<file path="src/rtl/fifo_burst_reader.sv">
// Burst reader for a 1-cycle-latency FIFO read port.
// Fetches len words per start and streams them out on valid/ready.
module fifo_burst_reader #(
    parameter int DW   = 8,
    parameter int LENW = 8,
    parameter int CNTW = 16
) (
    input  logic            clk,
    input  logic            rst,
    input  logic            start,
    input  logic [LENW-1:0] len,
    output logic            busy,
    output logic            done,
    input  logic            fifo_empty,
    output logic            fifo_pop,
    input  logic [DW-1:0]   fifo_data,
    output logic            m_valid,
    input  logic            m_ready,
    output logic [DW-1:0]   m_data,
    output logic [CNTW-1:0] words_total
);

    typedef enum logic [1:0] {IDLE, READ, DRAIN} state_t;

    state_t          state;
    logic [LENW-1:0] issue_left;
    logic [LENW-1:0] deliver_left;
    logic            inflight;
    logic [1:0]      buf_count;
    logic [DW-1:0]   buf0;
    logic [DW-1:0]   buf1;
    logic [1:0]      occupancy;
    logic            hs;
    logic            credit_ok;

    assign m_valid   = (buf_count != 2'd0);
    assign m_data    = buf0;
    assign hs        = m_valid && m_ready;
    assign occupancy = {1'b0, inflight} + buf_count;
    // A beat leaving this cycle frees a slot, keeping one word per cycle
    assign credit_ok = hs ? (occupancy < 2'd3) : (occupancy < 2'd2);
    assign fifo_pop  = (state == READ) && !fifo_empty &&
                       (issue_left != '0) && credit_ok;

    always_ff @(posedge clk or posedge rst) begin
        if (rst) begin
            state        <= IDLE;
            issue_left   <= '0;
            deliver_left <= '0;
            inflight     <= 1'b0;
            buf_count    <= 2'd0;
            buf0         <= '0;
            buf1         <= '0;
            busy         <= 1'b0;
            done         <= 1'b0;
            words_total  <= '0;
        end else begin
            done     <= 1'b0;
            inflight <= fifo_pop;

            if (inflight && !hs) begin
                if (buf_count == 2'd0) buf0 <= fifo_data;
                else                   buf1 <= fifo_data;
                buf_count <= buf_count + 2'd1;
            end else if (!inflight && hs) begin
                buf0      <= buf1;
                buf_count <= buf_count - 2'd1;
            end else if (inflight && hs) begin
                if (buf_count == 2'd1) begin
                    buf0 <= fifo_data;
                end else begin
                    buf0 <= buf1;
                    buf1 <= fifo_data;
                end
            end

            if (hs) begin
                if (deliver_left != '0) deliver_left <= deliver_left - 1'b1;
                if (words_total != '1) words_total <= words_total + 1'b1;
            end

            unique case (state)
                IDLE: begin
                    if (start) begin
                        if (len != '0) begin
                            issue_left   <= len;
                            deliver_left <= len;
                            busy         <= 1'b1;
                            state        <= READ;
                        end else begin
                            done <= 1'b1;
                        end
                    end
                end
                READ: begin
                    if (fifo_pop) begin
                        issue_left <= issue_left - 1'b1;
                        if (issue_left == 1) state <= DRAIN;
                    end
                end
                DRAIN: begin
                    if (deliver_left == '0 || (hs && deliver_left == 1)) begin
                        state <= IDLE;
                        busy  <= 1'b0;
                        done  <= 1'b1;
                    end
                end
                default: state <= IDLE;
            endcase
        end
    end

endmodule
</file>
<file path="config.mk">
export PLATFORM = asap7
export DESIGN_NAME = fifo_burst_reader
export DESIGN_NICKNAME = d
export VERILOG_FILES = /design/src/rtl/fifo_burst_reader.sv
export SDC_FILE = /design/constraint.sdc
export NUM_CORES = 1
export LEC_CHECK = 0
export ABC_AREA = 1
export BUFFER_PORTS_ARGS = -buffer_cell BUFx3_ASAP7_75t_R
export CAP_MARGIN = 30
export CELL_PAD_IN_SITES_DETAIL_PLACEMENT = 0
export CELL_PAD_IN_SITES_GLOBAL_PLACEMENT = 1
export CORE_MARGIN = 1.5
export CORE_UTILIZATION = 30
export CORNER = BC
export DETAILED_ROUTE_END_ITERATION = 8
export PLACE_DENSITY = 0.7
export SLEW_MARGIN = 20
export SYNTH_ARGS = -nofsm -noshare
export SYNTH_HDL_FRONTEND = slang
export SYNTH_SLANG_ARGS = --single-unit
</file>
<file path="constraint.sdc">
# times in ps, capacitances in fF
create_clock -name clk -period 190 [get_ports clk]
set_input_delay 38 -clock clk [delete_from_list [all_inputs] [get_ports clk]]
set_output_delay 38 -clock clk [all_outputs]
set_load 3 [all_outputs]
</file>
==> run_results.csv <==
group,metric,value,unit
final_layout,area_growth,30.40,%
timing,timing.fmax,4550,MHz
worst_setup_path,cp_num_buf_inv,3,
route,drtPass1Iterations,3,
timing,hold_viol,0,
clock_network,cts_buffers,5,
clock_network,cts_sinks,55,
logic_synthesis,synth-seq-cells,55,
floorplanning,ioPinCount,49,
route,ant_nets,0,
logic_synthesis,synth_ff_type,"DFFASRHQNx1",
worst_setup_path,end_kind,"output port",
run,maxCapViolations,0,
timing,slew_headroom,0.7278,
timing,worst_pin_slew,87.11,ps
final_layout,n_fill_cell,918,
worst_setup_path,critPathTopFamily,"flip-flops",
final_layout,antenna_cells,0,
timing,drv_slew,0,
power,ir_drop,10.21,mV
route,drc,0,
route,wl_per_cell,1.620,um
clock_network,htreeDepth,2,
final_layout,fin_util,0.4013,
logic_synthesis,syn-cell-area,54.97,sq um
route,wirelength,1.113,mm
placed_design,gp_congestion,0.5465,
clock_network,clock_latency,45,ps
worst_setup_path,start_kind,"flip-flop",
route,drtIter0Drc,71,
timing,timing.hold.ws,4.280,ps
worst_setup_path,arrival,182,ps
floorplanning,core.rowCount,49,
global_route,grt_pass1_vias,3737,
route,wl_m2,451,um
route,via_count,3944,
worst_setup_path,path_class,"reg -> out",
floorplanning,placeableCoreArea,178.6,sq um
logic_synthesis,yosysSeqAreaShare,0.3793,
route,wl_m3,565,um
worst_setup_path,crit_top_cell,"BUFx3",
route,viasPerCell,5.741,
timing,min_period,219.8,ps
clock_network,clock_path_buffers,2,
global_route,grt_pass1_wl,1.822,mm
logic_synthesis,ys_warn_count,1,
logic_synthesis,yosys.area.top_type,"DFFASRHQNx1",
timing,setup_viol_count_final,7,
worst_setup_path,slowest_stage,"DFFASRHQNx1",
final_layout,drive_above_1_share,0.3141,
timing,layout_setup_ws,-29.76,ps
floorplanning,die_area,273.4,sq um
floorplanning,die_x,16.54,um
power,p_per_area,46560,nW/um^2
final_layout,nets,610,
global_route,grt_overflow,0,
worst_setup_path,path_cells,"BUFx3 -> INVx1 -> AO21x1 -> OAI21x1 -> NOR2x1 -> BUFx3",
logic_synthesis,avgSynthCellArea,0.1318,sq um
logic_synthesis,synth.most_common_cell,"INVx1",
timing,grt_setup_unrepaired,"yes",
logic_synthesis,synth.distinct_cells,30,
power,finalPower,3.337,mW
logic_synthesis,synth_cells,417,
clock_network,cts.clk_slew.worst_paths,22,ps
logic_synthesis,synth_top_cells_by_count,"INVx1, NOR2x1, DFFASRHQNx1, NAND2x1, AOI21x1",
placed_design,port_buffers,48,
global_route,grt_use_total,0.05038,
clock_network,cts_tree,"built",
floorplanning,dieHeight,16.54,um
placed_design,post-dp-hpwl,852.3,um
power,p_leak,39.55,nW
worst_setup_path,crit_required,152,ps
route,highest_layer,"M5",
clock_network,clockRootBuffer,"BUFx4",
floorplanning,start_util,0.3078,
worst_setup_path,max_stage_delay,45,ps
run_status,violations,"negative setup slack",
run_status,status,"finished, violations left",
timing,min_period_over_period,1.157,
logic_synthesis,async_flop_share,1.000,
logic_synthesis,synth_area_leaders,"DFFASRHQNx1, NOR2x1, AOI21x1",
timing,fin_worst_skew,3.246,ps
global_route,grt_max_degree,56,
logic_synthesis,synth_top_cell_area_share,0.3793,
route,m4_length,70,um
worst_setup_path,path_max_fanout,5,
min_path,hold_path_class,"in -> reg",
-- kinds of logic (layout without fill, tap and decap cells) --
logic type,Yosys count,in the layout,synth area share
AND/OR/NAND/NOR,161,161,0.2960
buffers and inverters,90,208,0.08674
XOR/XNOR,15,15,0.04403
AO/OA/AOI/OAI,95,95,0.1931
other,1,55,0.0007958
flip-flops,55,55,0.3793
-- final cells by class --
class	count	area (sq um)	area share
multi-input cells	271	30.02	0.4188
flip-flops and latches	55	20.85	0.2909
repair buffers	123	11.31	0.1579
inverters	78	3.572	0.04984
well taps	98	2.858	0.03987
tie cells	55	2.406	0.03356
clock buffers	6	0.5832	0.008137
clock inverters	1	0.07290	0.001017
-- worst reg2reg max path: stages (launching register included) --
cell and delay, ps:
DFFASRHQNx1 52, BUFx3 18, BUFx3 14, AND2x2 17, INVx2 7, OA211x2 31
BUFx6f 19, NOR2x1 12, AO21x1 13
-- layer usage --
metal	track usage	vias up
M7	0	-
M6	0	0
M5	0.01192	0
M4	0.01533	34
M3	0.1029	124
M2	0.1139	2198
M1	-	1588
-- cells in the final DEF (no fill, tap or decap), types with 6 or more instances in the layout --
| cell type | Yosys | final |
|---|---|---|
| BUFx3 | 5 | 103 |
| INVx1 | 72 | 70 |
| NOR2x1 | 59 | 57 |
| DFFASRHQNx1 | 55 | 55 |
| TIEHIx1 | 1 | 55 |
| NAND2x1 | 46 | 40 |
| AOI21x1 | 36 | 36 |
| OAI21x1 | 30 | 30 |
| AO21x1 | 21 | 21 |
| NAND3x1 | 17 | 16 |
| NAND2x2 | 5 | 11 |
| BUFx6f | 4 | 11 |
| AND2x2 | 9 | 9 |
| XOR2x2 | 9 | 9 |
| BUFx2 | 3 | 9 |
| AND3x1 | 9 | 8 |
| INVx2 | 4 | 6 |
| NOR2x2 | 4 | 6 |
-- power by group --
group | leakage, nW | total [mW] | internal (mW) | switching [mW]
Combinational | 32.7 | 2.26 | 1.03 | 1.23
Sequential | 6.42 | 0.860 | 0.713 | 0.147
Clock | 0.473 | 0.214 | 0.0736 | 0.140
Total | 39.5 | 3.34 | 1.82 | 1.52
-- timing repair --
item / 4_1_cts / 5_1_grt
hold endpoints to repair: 8 / 0
setup buffers: 12 / 12
setup endpoints to repair: 9 / 31
pin swaps: 13 / 21
gates resized for setup: 2 / 10
hold buffers: 8 / 0
-- final timing paths --
check / startpoint / to / slack [ps] / cells after the start
min reg2reg: busy$_DFFE_PP0P_ / busy$_DFFE_PP0P_ / 38 / 1
max reg2reg: buf_count[1]$_DFFE_PP0P_ / buf1[2]$_DFFE_PP0P_ / -2 / 8
max: buf_count[0]$_DFFE_PP0P_ / fifo_pop / -30 / 6
max in group asynchronous: rst / deliver_left[5]$_DFF_PP0_ / 151 / 3
min: len[2] / deliver_left[2]$_DFF_PP0_ / 4 / 2
min in group asynchronous: rst / words_total[11]$_DFFE_PP0P_ / 12 / 3
-- per-stage QoR --
step | TNS, ps | cell area [sq um] | instances | setup slack [ps]
after global placement | 0 | 67.84 | 649 | 3.466
after global routing | -172.7 | 71.68 | 687 | -39.38
after detailed placement | -0.5490 | 67.84 | 649 | -0.5490
final | -50.45 | 71.68 | 687 | -29.76
after CTS | -58.25 | 70.20 | 676 | -33.10
after floorplan | -104.8 | 57.88 | 471 | -6.612
-- registers in the layout, indices dropped and copies added (netlist names), 2 cells and up --
register      count
m_data            8
words_total      16
state             2
buf_count         2
buf1              8
issue_left        8
deliver_left      8
No activity file was read; power rests on OpenSTA's default activity.
